File: src/rtl/sr_cmd_pkg.sv
// sr_cmd_pkg: shared definitions for the sr_cmd_conditioner slice.
//   - sr_state_e         : conditioner FSM state encoding
//   - SR_SYNC_STAGES_DEF : default synchroniser depth
//   - SR_DB_CYCLES_DEF   : default debounce stability window, in clock cycles
//   - SR_CONFLICT_CNT_W  : width of the optional conflict counter
package sr_cmd_pkg;

    localparam int unsigned SR_SYNC_STAGES_DEF = 2;
    localparam int unsigned SR_DB_CYCLES_DEF   = 16;
    localparam int unsigned SR_CONFLICT_CNT_W  = 8;

    typedef enum logic [1:0] {
        IDLE    = 2'd0,
        SET_P   = 2'd1,
        RST_P   = 2'd2,
        LOCKOUT = 2'd3
    } sr_state_e;

endpackage

File: src/rtl/sr_debounce.sv
// sr_debounce: one request channel of the command conditioner.
// Synchronises a raw asynchronous line, debounces it and emits a one-cycle
// event on each debounced rising edge.
//
// Parameters:
//   SYNC_STAGES : synchroniser flops (minimum 2)
//   DB_CYCLES   : consecutive differing synchronised cycles needed to flip (minimum 2)
//   CNT_W       : counter width, derived from DB_CYCLES
// Ports:
//   clk     : clock
//   rst_n   : asynchronous active-low reset
//   raw_i   : raw request line, asynchronous to clk
//   level_o : debounced level
//   rise_o  : one-cycle pulse after the debounced level goes 0->1
module sr_debounce #(
    parameter int unsigned SYNC_STAGES = 2,
    parameter int unsigned DB_CYCLES   = 16,
    parameter int unsigned CNT_W       = $clog2(DB_CYCLES)
) (
    input  logic clk,
    input  logic rst_n,
    input  logic raw_i,
    output logic level_o,
    output logic rise_o
);

    localparam logic [CNT_W-1:0] CNT_MAX = CNT_W'(DB_CYCLES - 1);

    logic [SYNC_STAGES-1:0] sync_q;
    logic                   sync_lvl;
    logic [CNT_W-1:0]       cnt_q, cnt_d;
    logic                   db_q, db_d;
    logic                   rise_q;

    // Plain flop chain; nothing may look at the raw line before the last stage.
    always_ff @(posedge clk or negedge rst_n) begin
        if (!rst_n) begin
            sync_q <= '0;
        end else begin
            sync_q <= {sync_q[SYNC_STAGES-2:0], raw_i};
        end
    end

    assign sync_lvl = sync_q[SYNC_STAGES-1];

    // Counter tracks how long the synchronised level has disagreed with the
    // debounced level; any agreement restarts the window.
    always_comb begin
        cnt_d = '0;
        db_d  = db_q;
        if (sync_lvl != db_q) begin
            if (cnt_q == CNT_MAX) begin
                db_d = ~db_q;
            end else begin
                cnt_d = cnt_q + 1'b1;
            end
        end
    end

    always_ff @(posedge clk or negedge rst_n) begin
        if (!rst_n) begin
            cnt_q  <= '0;
            db_q   <= 1'b0;
            rise_q <= 1'b0;
        end else begin
            cnt_q  <= cnt_d;
            db_q   <= db_d;
            rise_q <= db_d & ~db_q;
        end
    end

    assign level_o = db_q;
    assign rise_o  = rise_q;

endmodule

File: src/rtl/sr_cmd_conditioner.sv
// sr_cmd_conditioner: front-end that turns raw set/reset request lines into
// clean single-cycle S/R pulses for sr_flip_flop, never driving S and R together.
//
// Optional feature: define SR_CMD_CONFLICT_CNT_EN to add conflict_cnt_o, a
// saturating count of conflict_o pulses.
//
// Parameters:
//   SYNC_STAGES : synchroniser depth per channel (minimum 2)
//   DB_CYCLES   : debounce stability window in cycles (minimum 2)
// Ports:
//   clk            : clock
//   rst_n          : asynchronous active-low reset
//   set_req_i      : raw set request (asynchronous)
//   rst_req_i      : raw reset request (asynchronous)
//   s_o            : one-cycle S command
//   r_o            : one-cycle R command
//   conflict_o     : one-cycle pulse on a forbidden set/reset overlap
//   busy_o         : high while locked out after a conflict
//   conflict_cnt_o : saturating conflict count (SR_CMD_CONFLICT_CNT_EN only)
module sr_cmd_conditioner
    import sr_cmd_pkg::*;
#(
    parameter int unsigned SYNC_STAGES = SR_SYNC_STAGES_DEF,
    parameter int unsigned DB_CYCLES   = SR_DB_CYCLES_DEF
) (
    input  logic clk,
    input  logic rst_n,
    input  logic set_req_i,
    input  logic rst_req_i,
    output logic s_o,
    output logic r_o,
    output logic conflict_o,
    output logic busy_o
`ifdef SR_CMD_CONFLICT_CNT_EN
    ,
    output logic [SR_CONFLICT_CNT_W-1:0] conflict_cnt_o
`endif
);

    localparam int unsigned CNT_W = $clog2(DB_CYCLES);

    logic set_lvl, set_ev;
    logic rst_lvl, rst_ev;

    sr_debounce #(
        .SYNC_STAGES (SYNC_STAGES),
        .DB_CYCLES   (DB_CYCLES),
        .CNT_W       (CNT_W)
    ) u_set_db (
        .clk     (clk),
        .rst_n   (rst_n),
        .raw_i   (set_req_i),
        .level_o (set_lvl),
        .rise_o  (set_ev)
    );

    sr_debounce #(
        .SYNC_STAGES (SYNC_STAGES),
        .DB_CYCLES   (DB_CYCLES),
        .CNT_W       (CNT_W)
    ) u_rst_db (
        .clk     (clk),
        .rst_n   (rst_n),
        .raw_i   (rst_req_i),
        .level_o (rst_lvl),
        .rise_o  (rst_ev)
    );

    sr_state_e state_q, state_d;
    logic      set_pend_q, set_pend_d;
    logic      rst_pend_q, rst_pend_d;
    logic      set_go, rst_go;
    logic      conflict_d;
    logic      s_q, r_q, conflict_q, busy_q;

    always_comb begin
        state_d    = state_q;
        set_pend_d = set_pend_q;
        rst_pend_d = rst_pend_q;
        conflict_d = 1'b0;
        set_go     = 1'b0;
        rst_go     = 1'b0;
        unique case (state_q)
            IDLE: begin
                // An event held over from a pulse cycle only counts if its
                // line is still debounced high.
                set_go     = set_ev | (set_pend_q & set_lvl);
                rst_go     = rst_ev | (rst_pend_q & rst_lvl);
                set_pend_d = 1'b0;
                rst_pend_d = 1'b0;
                if ((set_go & rst_go) | (set_go & rst_lvl) | (rst_go & set_lvl)) begin
                    state_d    = LOCKOUT;
                    conflict_d = 1'b1;
                end else if (set_go) begin
                    state_d = SET_P;
                end else if (rst_go) begin
                    state_d = RST_P;
                end
            end
            SET_P, RST_P: begin
                set_pend_d = set_pend_q | set_ev;
                rst_pend_d = rst_pend_q | rst_ev;
                state_d    = IDLE;
            end
            LOCKOUT: begin
                set_pend_d = 1'b0;
                rst_pend_d = 1'b0;
                if (!set_lvl && !rst_lvl) begin
                    state_d = IDLE;
                end
            end
            default: begin
                state_d = IDLE;
            end
        endcase
    end

    // Outputs are decoded from the next state so they line up with the state.
    always_ff @(posedge clk or negedge rst_n) begin
        if (!rst_n) begin
            state_q    <= IDLE;
            set_pend_q <= 1'b0;
            rst_pend_q <= 1'b0;
            s_q        <= 1'b0;
            r_q        <= 1'b0;
            conflict_q <= 1'b0;
            busy_q     <= 1'b0;
        end else begin
            state_q    <= state_d;
            set_pend_q <= set_pend_d;
            rst_pend_q <= rst_pend_d;
            s_q        <= (state_d == SET_P);
            r_q        <= (state_d == RST_P);
            conflict_q <= conflict_d;
            busy_q     <= (state_d == LOCKOUT);
        end
    end

    assign s_o        = s_q;
    assign r_o        = r_q;
    assign conflict_o = conflict_q;
    assign busy_o     = busy_q;

`ifdef SR_CMD_CONFLICT_CNT_EN
    logic [SR_CONFLICT_CNT_W-1:0] ccnt_q;

    // Counts in step with the conflict_o pulse it records; sticks at all-ones.
    always_ff @(posedge clk or negedge rst_n) begin
        if (!rst_n) begin
            ccnt_q <= '0;
        end else if (conflict_d && (ccnt_q != '1)) begin
            ccnt_q <= ccnt_q + 1'b1;
        end
    end

    assign conflict_cnt_o = ccnt_q;
`endif

endmodule

File: config.mk
export PLATFORM = ihp-sg13g2
export DESIGN_NAME = sr_cmd_conditioner
export DESIGN_NICKNAME = d
export VERILOG_FILES = /design/src/rtl/sr_cmd_pkg.sv /design/src/rtl/sr_debounce.sv /design/src/rtl/sr_cmd_conditioner.sv
export SDC_FILE = /design/constraint.sdc
export NUM_CORES = 1
export LEC_CHECK = 0
export BUFFER_PORTS_ARGS = -buffer_cell sg13g2_buf_4
export CAP_MARGIN = 20
export CELL_PAD_IN_SITES_DETAIL_PLACEMENT = 0
export CELL_PAD_IN_SITES_GLOBAL_PLACEMENT = 2
export CORE_MARGIN = 25
export CORE_UTILIZATION = 44
export CTS_CLUSTER_DIAMETER = 60
export DETAILED_ROUTE_END_ITERATION = 8
export HOLD_SLACK_MARGIN = 0.1
export PLACE_DENSITY = 0.94
export SYNTH_ARGS = -nofsm -noshare
export SYNTH_HDL_FRONTEND = slang
export SYNTH_SLANG_ARGS = --single-unit
File: constraint.sdc
create_clock -name clk -period 1.35 [get_ports clk]
set_input_delay 0.2025 -clock clk [delete_from_list [all_inputs] [get_ports clk]]
set_output_delay 0.2025 -clock clk [all_outputs]
set_load 0.02 [all_outputs]
File: ihp-sg13g2_excerpts/config.mk
# Some lines of ihp-sg13g2/config.mk
# The design's config.mk overrides what is set with ?=.
export DONT_USE_CELLS += \
sg13g2_lgcp_1 \
sg13g2_sighold \
sg13g2_slgcp_1 \
sg13g2_dfrbp_2
export IO_PLACER_V ?= Metal2
export IO_PLACER_H ?= Metal3
export CORE_MARGIN ?= 17.5
export PLACE_DENSITY ?= 0.65
export MIN_ROUTING_LAYER    ?= Metal2
export MAX_ROUTING_LAYER    ?= Metal5
File: ihp-sg13g2_excerpts/tech.lef
# Some lines of ihp-sg13g2/lef/sg13g2_tech.lef
LAYER Metal2
  TYPE ROUTING ;
  DIRECTION VERTICAL ;
  PITCH 0.48 ;
  WIDTH 0.20 ;
END Metal2
LAYER Metal3
  TYPE ROUTING ;
  DIRECTION HORIZONTAL ;
  PITCH 0.42 ;
  WIDTH 0.20 ;
END Metal3
LAYER Metal4
  TYPE ROUTING ;
  DIRECTION VERTICAL ;
  PITCH 0.48 ;
  WIDTH 0.20 ;
END Metal4
LAYER Metal5
  TYPE ROUTING ;
  DIRECTION HORIZONTAL ;
  PITCH 0.42 ;
  WIDTH 0.20 ;
END Metal5
# Some lines of ihp-sg13g2/lef/sg13g2_stdcell.lef
SITE CoreSite
  CLASS CORE ;
  SIZE 0.48 BY 3.78 ;
END CoreSite
File: ihp-sg13g2_excerpts/setRC.tcl
# Some lines of ihp-sg13g2/setRC.tcl
# kohm/um and pF/um, for estimates until the routed wires are extracted.
set_layer_rc -layer Metal2 -resistance 2.53519E-03 -capacitance 1.69121E-04
set_layer_rc -layer Metal3 -resistance 1.54329E-03 -capacitance 1.82832E-04
set_layer_rc -layer Metal4 -resistance 6.31424E-04 -capacitance 1.66454E-04
set_layer_rc -layer Metal5 -resistance 6.84051E-04 -capacitance 8.57431E-05
set_wire_rc -signal -resistance 2.07259E-03 -capacitance 1.73072E-04
set_wire_rc -clock -resistance 2.48603E-03 -capacitance 1.44812E-04
File: ihp-sg13g2_excerpts/cells.lib
/* Excerpt of the cell library that the flow read, with its values unchanged. It holds, for a
   selection of cell families, the type with the most total area after synthesis of run 1. It also
   covers part of the worst setup path after synthesis of run 1. Delay tables are given for some
   arcs of that path, cut to the rows and columns near its slews and loads. Where several tables fit
   an arc's edges, the slowest sets its delay; tables that set no delay on this path are left out.
   Further tables are examples, with their first few index points only. Everything else is left out.
   */
/* ihp-sg13g2/lib/sg13g2_stdcell_typ_1p20V_25C.lib */
library (sg13g2_stdcell_typ_1p20V_25C) {
  delay_model : table_lookup;
  capacitive_load_unit (1,pf);
  leakage_power_unit : "1pW";
  time_unit : "1ns";
  voltage_unit : "1V";
  nom_temperature : 25;
  nom_voltage : 1.2;
  operating_conditions (sg13g2_stdcell_typ_1p20V_25C) {
    process : 1;
    temperature : 25;
    voltage : 1.2;
  }
  power_lut_template (POWER_7x7ds1) {
    variable_1 : input_transition_time;
    variable_2 : total_output_net_capacitance;
  }
  lu_table_template (TIMING_DELAY_7x7ds1) {
    variable_1 : input_net_transition;
    variable_2 : total_output_net_capacitance;
  }
  power_lut_template (passive_POWER_7x1ds1) {
    variable_1 : input_transition_time;
  }
  cell (sg13g2_a221oi_1) {
    area : 14.5152;
    pin (Y) {
      direction : "output";
      function : "!((A1*A2)+(B1*B2)+C1)";
      timing () {
        related_pin : "A2";
        timing_sense : negative_unate;
        timing_type : combinational;
        when : "(A1 * B1 * !B2 * !C1)";
        cell_rise (TIMING_DELAY_7x7ds1) {
          index_1 ("0.0186, 0.0966");
          index_2 ("0.001, 0.0234, 0.039");
          values ( \
            "0.118621, 0.318279, 0.455509", \
            "0.148888, 0.349803, 0.48724" \
          );
        }
      }
    }
    pin (A1) {
      direction : "input";
      capacitance : 0.00296655;
    }
    pin (A2) {
      direction : "input";
      capacitance : 0.00300247;
    }
    pin (B1) {
      direction : "input";
      capacitance : 0.00292453;
    }
    pin (B2) {
      direction : "input";
      capacitance : 0.00302059;
    }
    pin (C1) {
      direction : "input";
      capacitance : 0.0028559;
    }
  }
  cell (sg13g2_dfrbpq_1) {
    area : 48.9888;
    cell_leakage_power : 510.516;
    pin (Q) {
      direction : "output";
      function : "IQ";
      timing () {
        related_pin : "CLK";
        timing_sense : non_unate;
        timing_type : rising_edge;
        cell_rise (TIMING_DELAY_7x7ds1) {
          index_1 ("0.0186, 0.0966");
          index_2 ("0.0234, 0.039");
          values ( \
            "0.221556, 0.264872", \
            "0.259702, 0.303134" \
          );
        }
      }
    }
    pin (CLK) {
      direction : "input";
      capacitance : 0.00276968;
      internal_power () {
        rise_power (passive_POWER_7x1ds1) {
          index_1 ("0.0186, 0.0966");
          values ( \
            "0.0110468, 0.0106605" \
          );
        }
      }
    }
    pin (D) {
      direction : "input";
      capacitance : 0.00141962;
    }
    pin (RESET_B) {
      direction : "input";
      capacitance : 0.00508666;
    }
    ff (IQ,IQN) {
      clear : "RESET_B'";
      clocked_on : "CLK";
      next_state : "D";
    }
  }
  cell (sg13g2_inv_2) {
    area : 7.2576;
    pin (Y) {
      direction : "output";
      function : "!(A)";
      timing () {
        related_pin : "A";
        timing_sense : negative_unate;
        timing_type : combinational;
        cell_fall (TIMING_DELAY_7x7ds1) {
          index_1 ("0.0186, 0.0966, 0.174, 0.3294");
          index_2 ("0.001, 0.0468, 0.078");
          values ( \
            "0.0173028, 0.0716669, 0.106156", \
            "0.0342181, 0.117249, 0.15504", \
            "0.0429622, 0.15119, 0.195612", \
            "0.0539328, 0.201876, 0.259013" \
          );
        }
      }
    }
    pin (A) {
      direction : "input";
      capacitance : 0.00567488;
    }
  }
  cell (sg13g2_nor2_1) {
    area : 7.2576;
    cell_leakage_power : 82.9235;
    pin (Y) {
      direction : "output";
      function : "!(A+B)";
      timing () {
        related_pin : "B";
        timing_sense : negative_unate;
        timing_type : combinational;
        cell_fall (TIMING_DELAY_7x7ds1) {
          index_1 ("0.174, 0.3294, 0.6408");
          index_2 ("0.001, 0.0234");
          values ( \
            "0.0545436, 0.154157", \
            "0.0688692, 0.205559", \
            "0.0873237, 0.280785" \
          );
        }
      }
      internal_power () {
        related_pin : "B";
        rise_power (POWER_7x7ds1) {
          index_1 ("0.0186, 0.0966, 0.174");
          index_2 ("0.001, 0.0234");
          values ( \
            "0.00214703, 0.00254861", \
            "0.00206685, 0.00230515", \
            "0.00221496, 0.00228389" \
          );
        }
      }
    }
    pin (A) {
      direction : "input";
      capacitance : 0.00304068;
    }
    pin (B) {
      direction : "input";
      capacitance : 0.00291906;
    }
  }
  cell (sg13g2_nor4_2) {
    area : 21.7728;
    pin (Y) {
      direction : "output";
      function : "!(A+B+C+D)";
      timing () {
        related_pin : "D";
        timing_sense : negative_unate;
        timing_type : combinational;
        cell_rise (TIMING_DELAY_7x7ds1) {
          index_1 ("0.0186, 0.0966, 0.174");
          index_2 ("0.001, 0.0468");
          values ( \
            "0.0622659, 0.339914", \
            "0.0865372, 0.365531", \
            "0.10441, 0.392836" \
          );
        }
      }
    }
    pin (A) {
      direction : "input";
      capacitance : 0.00575888;
    }
    pin (B) {
      direction : "input";
      capacitance : 0.00571716;
    }
    pin (C) {
      direction : "input";
      capacitance : 0.00567206;
    }
    pin (D) {
      direction : "input";
      capacitance : 0.00553397;
    }
  }
  cell (sg13g2_xnor2_1) {
    area : 14.5152;
    cell_leakage_power : 194.767;
    pin (Y) {
      direction : "output";
      function : "!(A^B)";
    }
    pin (A) {
      direction : "input";
      capacitance : 0.00562179;
    }
    pin (B) {
      direction : "input";
      capacitance : 0.00508831;
    }
  }
}
* Yosys cells after proc, flatten, opt, wreduce, memory -nomap -nowiden
Index checks and enable logic that the tools add are counted.
W data, S select, Z words.
** Storage, ports and cells
- Bits in registers :: 24
- Input bits :: 4
- Output and inout bits :: 4
- Logic and storage cells :: 65
** Operators by class
- $add $sub $neg :: 2
- Equal/unequal tests :: 10
- Mux-type cells :: 17
- Bitwise gates (word level) :: 15
- Reductions and logical operators :: 6
** Operators with widths (number)
- $mux W4 :: 4
- $add A4 B1 Y4 const B :: 2
- $eq A2 B2 Y1 const B :: 4
- $eq A4 B4 Y1 const B :: 2
- $mux W2 :: 4
- $and A1 B1 Y1 :: 7
- $mux W1 :: 6
- $or A1 B1 Y1 :: 6
- $pmux W2 S3 :: 1
- $eq A2 B1 Y1 const B :: 2
- $pmux W1 S2 :: 2
- $reduce_or A2 Y1 :: 2
- $logic_not A1 Y1 :: 2
- $logic_not A2 Y1 :: 1
- $ne A1 B1 Y1 :: 2
- $not A1 Y1 :: 2
- $logic_and A1 B1 Y1 :: 1

* Depth between registers and ports, before layout
Gate-level depths: netlist of run 1.
- Depth after elaboration :: 8
- Gate-level depth with buffers :: 4
- Depth with buffers taken out :: 4

* Cells and area by module
A second synthesis of run 1 with hierarchy kept.
** Unflattened totals
- Cell total of the unflattened synthesis :: 86
- Area total of the unflattened synthesis :: 1756.3 µm²
** Modules (own cells, without submodules)
- sr_debounce :: instances 2, cells each 23, area an instance 537.1 µm², seq. area each 391.9 µm²
- sr_cmd_conditioner :: instances 1, cells each 40, area an instance 682.2 µm², seq. area each 391.9 µm²

* Least setup slack after synthesis of run 1
OpenSTA, ideal clock, no wires.
- Path kind :: register to register
- Start point :: reg u_rst_db.db_q, in the netlist u_rst_db.level_o
- End point :: reg r_q, in the netlist r_o
- Library setup time :: 0.135 ns
- Arrival time :: 0.613 ns
- Required time :: 1.215 ns
- Path slack :: 0.602 ns
- Cell stages (with the launch flop) :: 5
- Path buffers :: 0
- Clock period less this slack :: 0.748 ns
- Cells stage by stage :: dfrbpq_1 inv_2 a221oi_1 nor2_1 nor4_2
** Between the ends
- Cells in the longest elaborated chain, start to end :: 8
- Elaborated cells between the ends (all ways) :: 15
- Classes of those cells :: eq/ne: 1; mux: 5; bitwise: 7; reduce/logical: 2
** Ends and longest elaborated chain
- from (decl) :: line sr_debounce.sv:32 : logic db_q, db_d;
- from (signal assigned) :: line sr_debounce.sv:63 : db_q <= 1'b0;
- from (signal assigned) :: line sr_debounce.sv:67 : db_q <= db_d;
- $and A1 B1 Y1 :: line sr_cmd_conditioner.sv:88 : rst_go = rst_ev | (rst_pend_q & rst_lvl);
- $or A1 B1 Y1 :: line sr_cmd_conditioner.sv:88
- $and A1 B1 Y1 :: line sr_cmd_conditioner.sv:91 : if ((set_go & rst_go) | (set_go & rst_lvl) | (rst_go & set_lvl)) begin
- $or A1 B1 Y1 (2 in series) :: line sr_cmd_conditioner.sv:91
- $mux W2 :: line sr_cmd_conditioner.sv:91
- $pmux W2 S3 * :: line sr_cmd_conditioner.sv:83 : unique case (state_q)
- $eq A2 B2 Y1 * :: line sr_cmd_conditioner.sv:133 : r_q <= (state_d == RST_P);
- to (signal assigned) :: line sr_cmd_conditioner.sv:133
- to (decl) :: line sr_cmd_conditioner.sv:74 : logic s_q, r_q, conflict_q, busy_q;
Mark *: on every way between the ends. The rest lies on a longest branch, timed or not.

* Final worst setup path of run 1
- Start point :: reg u_rst_db.db_q, in the netlist u_rst_db.level_o
- End point :: reg state_q[1]
** Between the ends
- Cells in the longest elaborated chain, start to end :: 7
- Elaborated cells between the ends (all ways) :: 14
- Classes of those cells :: mux: 5; bitwise: 7; reduce/logical: 2
** Ends and longest elaborated chain
- $and A1 B1 Y1 :: line sr_cmd_conditioner.sv:88
- $or A1 B1 Y1 :: line sr_cmd_conditioner.sv:88
- $and A1 B1 Y1 :: line sr_cmd_conditioner.sv:91
- $or A1 B1 Y1 (2 in series) :: line sr_cmd_conditioner.sv:91
- $mux W2 :: line sr_cmd_conditioner.sv:91
- $pmux W2 S3 * :: line sr_cmd_conditioner.sv:83
- via state_d[1] :: line sr_cmd_conditioner.sv:69 : sr_state_e state_q, state_d;
- to (signal assigned) :: line sr_cmd_conditioner.sv:129 : state_q <= state_d;
- to (decl) :: line sr_cmd_conditioner.sv:69
The timed path passes the listed nets; every way through them passes the cells marked *.

* Use of the excerpt's cells after synthesis of run 1
** Instances and area
- dfrbpq_1 :: number 24, area 1175.7 µm²
- nor2_1 :: number 16, area 116.1 µm²
- xnor2_1 :: number 5, area 72.6 µm²
- nor4_2 :: number 1, area 21.8 µm²
- a221oi_1 :: number 1, area 14.5 µm²
- inv_2 :: number 1, area 7.3 µm²
- other types (11) :: number 31, area 290.3 µm²
- total :: number 79, area 1698.3 µm²

* Worst setup path after synthesis of run 1, arc by arc
OpenSTA, ideal clock, no wires.
** Launch
- Path kind :: register to register
- Clock arrival at the launching flip-flop :: 0.0000 ns
** Arc by arc
- dfrbpq_1 :: pins CLK->Q, edges rise->rise, input slew 0.0000 ns, output load 0.0235 pF, arc delay 0.2128 ns, arrival at the output 0.2128 ns
- inv_2 :: pins A->Y, edges rise->fall, input slew 0.1035 ns, output load 0.0030 pF, arc delay 0.0386 ns, arrival at the output 0.2514 ns
- a221oi_1 :: pins A2->Y, edges fall->rise, input slew 0.0254 ns, output load 0.0092 pF, arc delay 0.1939 ns, arrival at the output 0.4453 ns
- nor2_1 :: pins B->Y, edges rise->fall, input slew 0.1826 ns, output load 0.0085 pF, arc delay 0.0894 ns, arrival at the output 0.5347 ns
- nor4_2 :: pins D->Y, edges fall->rise, input slew 0.0634 ns, output load 0.0014 pF, arc delay 0.0787 ns, arrival at the output 0.6134 ns
** At the end point
- Arrival time :: 0.6134 ns
- Required time :: 1.2151 ns
- Path slack :: 0.6017 ns

==> metrics.yaml, run 1 <==
synthesis:
  synth_top_cell_area_share_pct: 69.2
  syn_inst: 79
  synth_sequential_area_ratio_pct: 69.2
  syn_area_sq_um: 1700
  synthesis.yosys.warnings: 1
  synth_top_cell_by_area: "sg13g2_dfrbpq_1"
  count_of_different_cell_masters_after_synthesis: 17
  synth.top_cells.by_area: "sg13g2_dfrbpq_1 69%, sg13g2_nor2_1 6.8%, sg13g2_xnor2_1 4.3%"
  netlist_top_cells_count: "24 x sg13g2_dfrbpq_1, 16 x sg13g2_nor2_1, 5 x sg13g2_nand2_1, 5 x sg13g2_o21ai_1, 5 x sg13g2_xnor2_1"
  synth_flop_cell: "sg13g2_dfrbpq_1"
  synth.avg_cell_area_sq_um: 21.5
  post_synth_net_total: 83
  synth-seq-cells: 24
  yosys.cell_count.top_type: "sg13g2_dfrbpq_1"
cts:
  clkSlewWorstSetupHoldPaths_ns: 0.07
  insertion_delay_ns: 0.19
  post_cts.repair.setup_buffers: 0
  clk_root_buffer_cell: "sg13g2_buf_2"
  clk_path_buf_depth: 2
  htreeDepth: 2
  cts_inserted_buffers: 5
  cts_sinks: 24
  cts_tree: "done"
global_routing:
  antenna_found_initial: 0
  grt_pass1_wl_um: 3510
  gr-total-overflow: 0
  grt.total_usage_pct: 2.57
  via_count_of_the_first_global_routing_pass: 613
  grt_max_degree: 9
die:
  die-height_um: 112
  io_pins: 8
  area_enclosed_by_the_die_boundary_sq_um: 12600
  core_region_area_sq_um: 3720
  initial_core_util_pct: 45.7
  die_x_um: 112
  well_tap_cells: 0
  placement_rows: 16
sta:
  totalNegativeSetupSlack_ns: 0
  rsz0062_at_grt: "false"
  timing_max_transition_violations_final: 0
  setup_viol: 0
  clock_skew_ns: 0.00464
  timing.final.crit_share_pct: 64.8
  fmax_mhz: 1140
  timing.max_slew.rel_slack_pct: 91.4
  timing_worst_slew_pin_value_ns: 0.215
  drv_fanout: 0
  finalHoldViolations: 0
  period_needed_ns: 0.874
routing:
  remaining_drc_errors: 0
  drt_wl_cell_um: 21.3
  postRouteAntennaNets: 0
  initialDrtViolationCount: 19
  route.vias.total: 544
  first_pass_iters: 4
  vias_per_instance: 5.61
  route.final.wire_length_um: 2070
worst_setup_path:
  rr_endpoint: "state_q[1]"
  setup.worst_path.end_class: "register"
  worstReg2RegStart: "u_rst_db.level_o"
  path_class: "reg2reg"
  reg2reg_slack_ns: 0.48
  start_kind: "register"
  cp_max_fo: 6
  timing.critical_path.arrival_ns: 0.93
  rr_worst_depth: 4
  worst_setup_path_endpoint: "state_q[1]"
  cp_data_required_time_ns: 1.41
  cp-startpoint: "u_rst_db.level_o"
final_layout:
  share_of_the_core_filled_with_cells_in_the_final_layout_pct: 51.3
  drive_above_1_share_pct: 14.4
  postLayoutCellArea_sq_um: 1910
  area_delta_synth_final_pct: 12.3
  n_antenna_cell: 0
  fin_nets: 103
  filler_cell_count: 211
place:
  place.port_buffers: 7
  dp_hpwl_um: 1570
  dpl_cell_area_sq_um: 1830
  globalplace.congestion: 0.469
power_and_ir_drop:
  power_frac_comb_pct: 2.9
  finalPower_mw: 1.22
  part_of_the_power_in_registers_pct: 80.4
  power_report.internal_total_mw: 1.06
  clk_pwr_share_pct: 16.7
  vdd.ir_drop.worst_v: 0.00490
  pwr_density_cell_nw_per_um2: 641
  p_sw_mw: 0.158
  power_leakage_nw: 121
  switching_share_pct: 13.0
hold_path:
  holdCritPathClass: "reg2reg"
outcome:
  outcome: "finished, final reports clean"
flow_run:
  maxCapViolations: 0
[power groups by stage]
stage / Combinational, mW / Sequential [mW] / Clock [mW]
floorplan: 0.0140 / 0.998 / 0
global placement: 0.0303 / 1.00 / 0
detailed placement: 0.0314 / 1.00 / 0
CTS: 0.0360 / 0.982 / 0.213
global route: 0.0394 / 0.981 / 0.242
finish: 0.0353 / 0.983 / 0.204
[kinds of logic after synthesis]
| family | after synthesis | synth area share, % |
|---|---|---|
| AO/OA/AOI/OAI | 8 | 5.02 |
| XOR/XNOR | 9 | 7.69 |
| buffers and inverters | 5 | 1.71 |
| AND/OR/NAND/NOR | 33 | 16.3 |
| flip-flops | 24 | 69.2 |
[critical path, cell delays in order, from the launching register on]
cell             delay, ns
sg13g2_dfrbpq_1       0.27
sg13g2_inv_2          0.04
sg13g2_a221oi_1       0.22
sg13g2_nor2_1         0.11
sg13g2_o21ai_1        0.10
[flip-flops by register name, indices dropped and copies added, names as in the netlist]
signal,count
busy_o,1
conflict_o,1
r_o,1
rst_pend_q,1
s_o,1
set_pend_q,1
state_q,2
u_rst_db.cnt_q,4
u_rst_db.level_o,1
u_rst_db.rise_o,1
u_rst_db.sync_q,2
u_set_db.cnt_q,4
u_set_db.level_o,1
u_set_db.rise_o,1
u_set_db.sync_q,2
[cell type report]
| type | instances | area, sq um | share of cell area, % |
|---|---|---|---|
| clock buffers | 5 | 45.4 | 2.38 |
| inverters | 5 | 29.0 | 1.52 |
| multi-input cells | 50 | 494 | 25.9 |
| flip-flops and latches | 24 | 1180 | 61.7 |
| repair buffers | 13 | 163 | 8.56 |
[cells in the final DEF, fill, tap and decap left out]
cell type / n
sg13g2_xnor2_1: 5
sg13g2_nand4_1: 2
sg13g2_nor2_1: 16
sg13g2_o21ai_1: 5
sg13g2_nor4_2: 1
sg13g2_inv_2: 1
sg13g2_nand2b_1: 2
sg13g2_buf_4: 7
sg13g2_nor3_1: 2
sg13g2_dfrbpq_1: 24
sg13g2_buf_1: 4
sg13g2_buf_2: 5
sg13g2_a221oi_1: 1
sg13g2_inv_1: 4
sg13g2_and2_1: 2
sg13g2_nand2_1: 5
sg13g2_nand3_1: 2
sg13g2_or2_1: 1
sg13g2_dlygate4sd3_1: 2
sg13g2_a21o_1: 2
sg13g2_xor2_1: 4
[repair_timing]
action / in CTS / in global routing
gates resized for setup: 0 / 0
hold buffers: 2 / 0
endpoints found under the hold margin: 2 / 0
[metrics by stage]
| stage | setup slack [ns] | std cells | hold slack [ns] |
|---|---|---|---|
| global route | 0.407 | 97 | 0.192 |
| global placement | 0.568 | 90 | 0.185 |
| floorplan | 0.602 | 79 | 0.184 |
| CTS | 0.486 | 97 | 0.205 |
| detailed placement | 0.510 | 90 | 0.187 |
| finish | 0.476 | 97 | 0.203 |
[per-layer routing]
| layer | up-vias | global-route usage [%] | share of wire (%) | routed length [um] |
|---|---|---|---|---|
| Metal5 | - | 0 | 0 | 0 |
| Metal4 | 0 | 0 | 0.48 | 10 |
| Metal3 | 2 | 3.86 | 40 | 833 |
| Metal2 | 230 | 6.79 | 59 | 1220 |
| Metal1 | 312 | - | - | - |
[how the worst min path moves through the flow]
stage | cells after the start | startpoint | endpoint | slack, ns
3_3_place_gp | 0 | u_set_db.sync_q[0] | u_set_db.sync_q[1] | 0.19
4_1_cts | 1 | rst_n | u_rst_db.cnt_q[2] | 0.21
2_1_floorplan | 0 | u_rst_db.sync_q[0] | u_rst_db.sync_q[1] | 0.18
3_5_place_dp | 0 | u_rst_db.sync_q[0] | u_rst_db.sync_q[1] | 0.19
5_1_grt | 1 | rst_n | u_rst_db.cnt_q[2] | 0.19
6_report | 0 | u_set_db.sync_q[0] | u_set_db.sync_q[1] | 0.20
Power figures use the tool's default switching activity.
==> run 2, diff against run 1 <==
CORE_UTILIZATION = 37   (was 44)
PLACE_DENSITY = 0.86   (was 0.94)
clock period = 0.8 ns   (was 1.35 ns; I/O delays follow)
==> run 2 against run 1 <==
The flow now finishes with violations (negative setup slack); highest routed layer unchanged; sequential cell count did not move; combinational power increased by 67%; critical path depth is the same; clock-buffer cell count stayed put; non-clock buffer count increased by 3; largest power group unchanged; global-route usage decreased by 0.20 points; clock skew up 0.0019 ns; worst setup slack got worse by 0.48 ns; cell area grew 2.5%; die area rose by 10%; utilization down 6.1 points; wire length up 2.6%.
==> metrics.yaml, run 2 (same netlist as run 1, synthesis figures left out) <==
outcome:
  outcome: "finished, violations left"
  failed_checks: "negative setup slack"
sta:
  finalHoldViolations: 0
  fin_ws_ns: -0.00730
  setup_viol: 2
  timing.max_slew.rel_slack_pct: 90.3
  fmax_mhz: 1240
  timing.final.crit_share_pct: 101
  drv_fanout: 0
  period_needed_ns: 0.807
  timing_max_transition_violations_final: 0
  rsz0062_at_grt: "true"
  timing_worst_slew_pin_value_ns: 0.244
  clock_skew_ns: 0.00653
final_layout:
  share_of_the_core_filled_with_cells_in_the_final_layout_pct: 45.3
  fin_nets: 106
  drive_above_1_share_pct: 25.0
  largest_registers: "u_rst_db.cnt_q (4), u_set_db.cnt_q (4)"
  layout_commonest_cell: "sg13g2_dfrbpq_1"
  layout.cells.most_common_list: "19 x sg13g2_dfrbpq_1, 13 x sg13g2_nor2_1, 7 x sg13g2_buf_2, 7 x sg13g2_buf_4"
  area_delta_synth_final_pct: 15.1
  n_antenna_cell: 0
  instances_no_fill: 100
die:
  placement_rows: 17
  core_region_area_sq_um: 4320
  die-height_um: 118
  well_tap_cells: 0
  die_x_um: 118
  io_pins: 8
  initial_core_util_pct: 39.3
  area_enclosed_by_the_die_boundary_sq_um: 13900
worst_setup_path:
  worstReg2RegStart: "set_pend_q"
  rr_endpoint: "r_o"
  path_class: "reg2reg"
  timing.critical_path.arrival_ns: 0.87
  rr_worst_depth: 4
  start_kind: "register"
  cp-startpoint: "set_pend_q"
  reg2reg_slack_ns: -0.007
  timing.critical_path.mode_cell: "sg13g2_nor2_2"
  setup.worst_path.end_class: "register"
  cp_data_required_time_ns: 0.86
  path_cells: "nor2_2, a221oi_1, nor2_2, nor4_2"
  worst_path_largest_cell_delay_ns: 0.23
  critPathTopFamily: "simple AND/OR/NAND/NOR gates"
  cp.buffers_inverters: 0
  cp_max_fo: 3
  slowest_stage: "sg13g2_a221oi_1"
global_routing:
  grt_pass1_wl_um: 3480
  grt_max_degree: 9
  via_count_of_the_first_global_routing_pass: 590
  gr-total-overflow: 0
  grt.total_usage_pct: 2.38
  antenna_found_initial: 0
cts:
  cts_sinks: 24
  insertion_delay_ns: 0.20
  clkSlewWorstSetupHoldPaths_ns: 0.07
  htreeDepth: 2
  cts_tree: "done"
  cts_inserted_buffers: 5
  clk_path_buf_depth: 2
  clk_root_buffer_cell: "sg13g2_buf_2"
place:
  numPlacedInstances: 91
  place.port_buffers: 7
  globalplace.congestion: 0.478
  dp_hpwl_um: 1540
power_and_ir_drop:
  power_leakage_nw: 157
  power_report.internal_total_mw: 1.80
  p_sw_mw: 0.274
  clk_pwr_share_pct: 16.9
  part_of_the_power_in_registers_pct: 80.2
  vdd.ir_drop.worst_v: 0.00432
  power_frac_comb_pct: 2.8
  pwr_density_cell_nw_per_um2: 1060
  switching_share_pct: 13.2
routing:
  postRouteAntennaNets: 0
  vias_per_instance: 5.60
  drt_wl_cell_um: 21.2
  route.final.wire_length_um: 2120
  remaining_drc_errors: 0
  route.vias.total: 560
  initialDrtViolationCount: 47
  first_pass_iters: 4
hold_path:
  holdCritPathClass: "in2async"
flow_run:
  maxCapViolations: 0
[run 2: power groups by stage]
stage          Sequential, mW  Clock, mW  Combinational [mW]
2_1_floorplan            1.68          0              0.0235
3_3_place_gp             1.69          0              0.0513
6_report                 1.66      0.351              0.0588
4_1_cts                  1.66      0.362              0.0603
5_1_grt                  1.66      0.408              0.0660
3_5_place_dp             1.69          0              0.0544
[run 2: timing repair]
item                                    4_1_cts  5_1_grt
endpoints found under the setup margin        1        4
hold buffers                                  2        0
pin swaps                                     1        3
setup buffers                                 0        2
resized for setup                             0        9
endpoints found under the hold margin         2        0
[run 2: cell type report]
cell class                 instances  area, sq um
inverter                           5         30.8
clock buffer                       5         45.4
timing repair buffer              16          189
multi-input combinational         50          504
sequential                        24         1180
fill                             260         2360
[run 2: worst max path at each step]
| stage | end | depth (start not counted) |
|---|---|---|
| 2_1_floorplan | r_o | 4 |
| 3_3_place_gp | r_o | 4 |
| 3_5_place_dp | r_o | 4 |
| 4_1_cts | r_o | 4 |
| 5_1_grt | r_o | 4 |
| 6_report | r_o | 4 |
[run 2: layer usage]
| layer | vias up | global-route usage, % | routed length (um) |
|---|---|---|---|
| Metal3 | 2 | 3.96 | 919 |
| Metal5 | - | 0 | 0 |
| Metal2 | 238 | 5.74 | 1200 |
| Metal4 | 0 | 0 | 2 |
| Metal1 | 320 | - | - |
[run 2: per-stage QoR]
step	setup WS (ns)	instance area, sq um	hold slack, ns	power [mW]	TNS, ns
floorplan	0.0517	1700	0.152	1.71	0
global placement	0.0493	1840	0.186	1.74	0
detailed placement	0.0209	1840	0.188	1.74	0
CTS	0.00168	1920	0.124	2.08	0
global route	-0.0749	1950	0.108	2.13	-0.241
finish	-0.00730	1950	0.128	2.07	-0.0129
[run 2: worst reg2reg max path, stage by stage (launching register included)]
cell	delay, ns
sg13g2_dfrbpq_2	0.21
sg13g2_nor2_2	0.04
sg13g2_a221oi_1	0.24
sg13g2_nor2_2	0.10
sg13g2_nor4_2	0.09
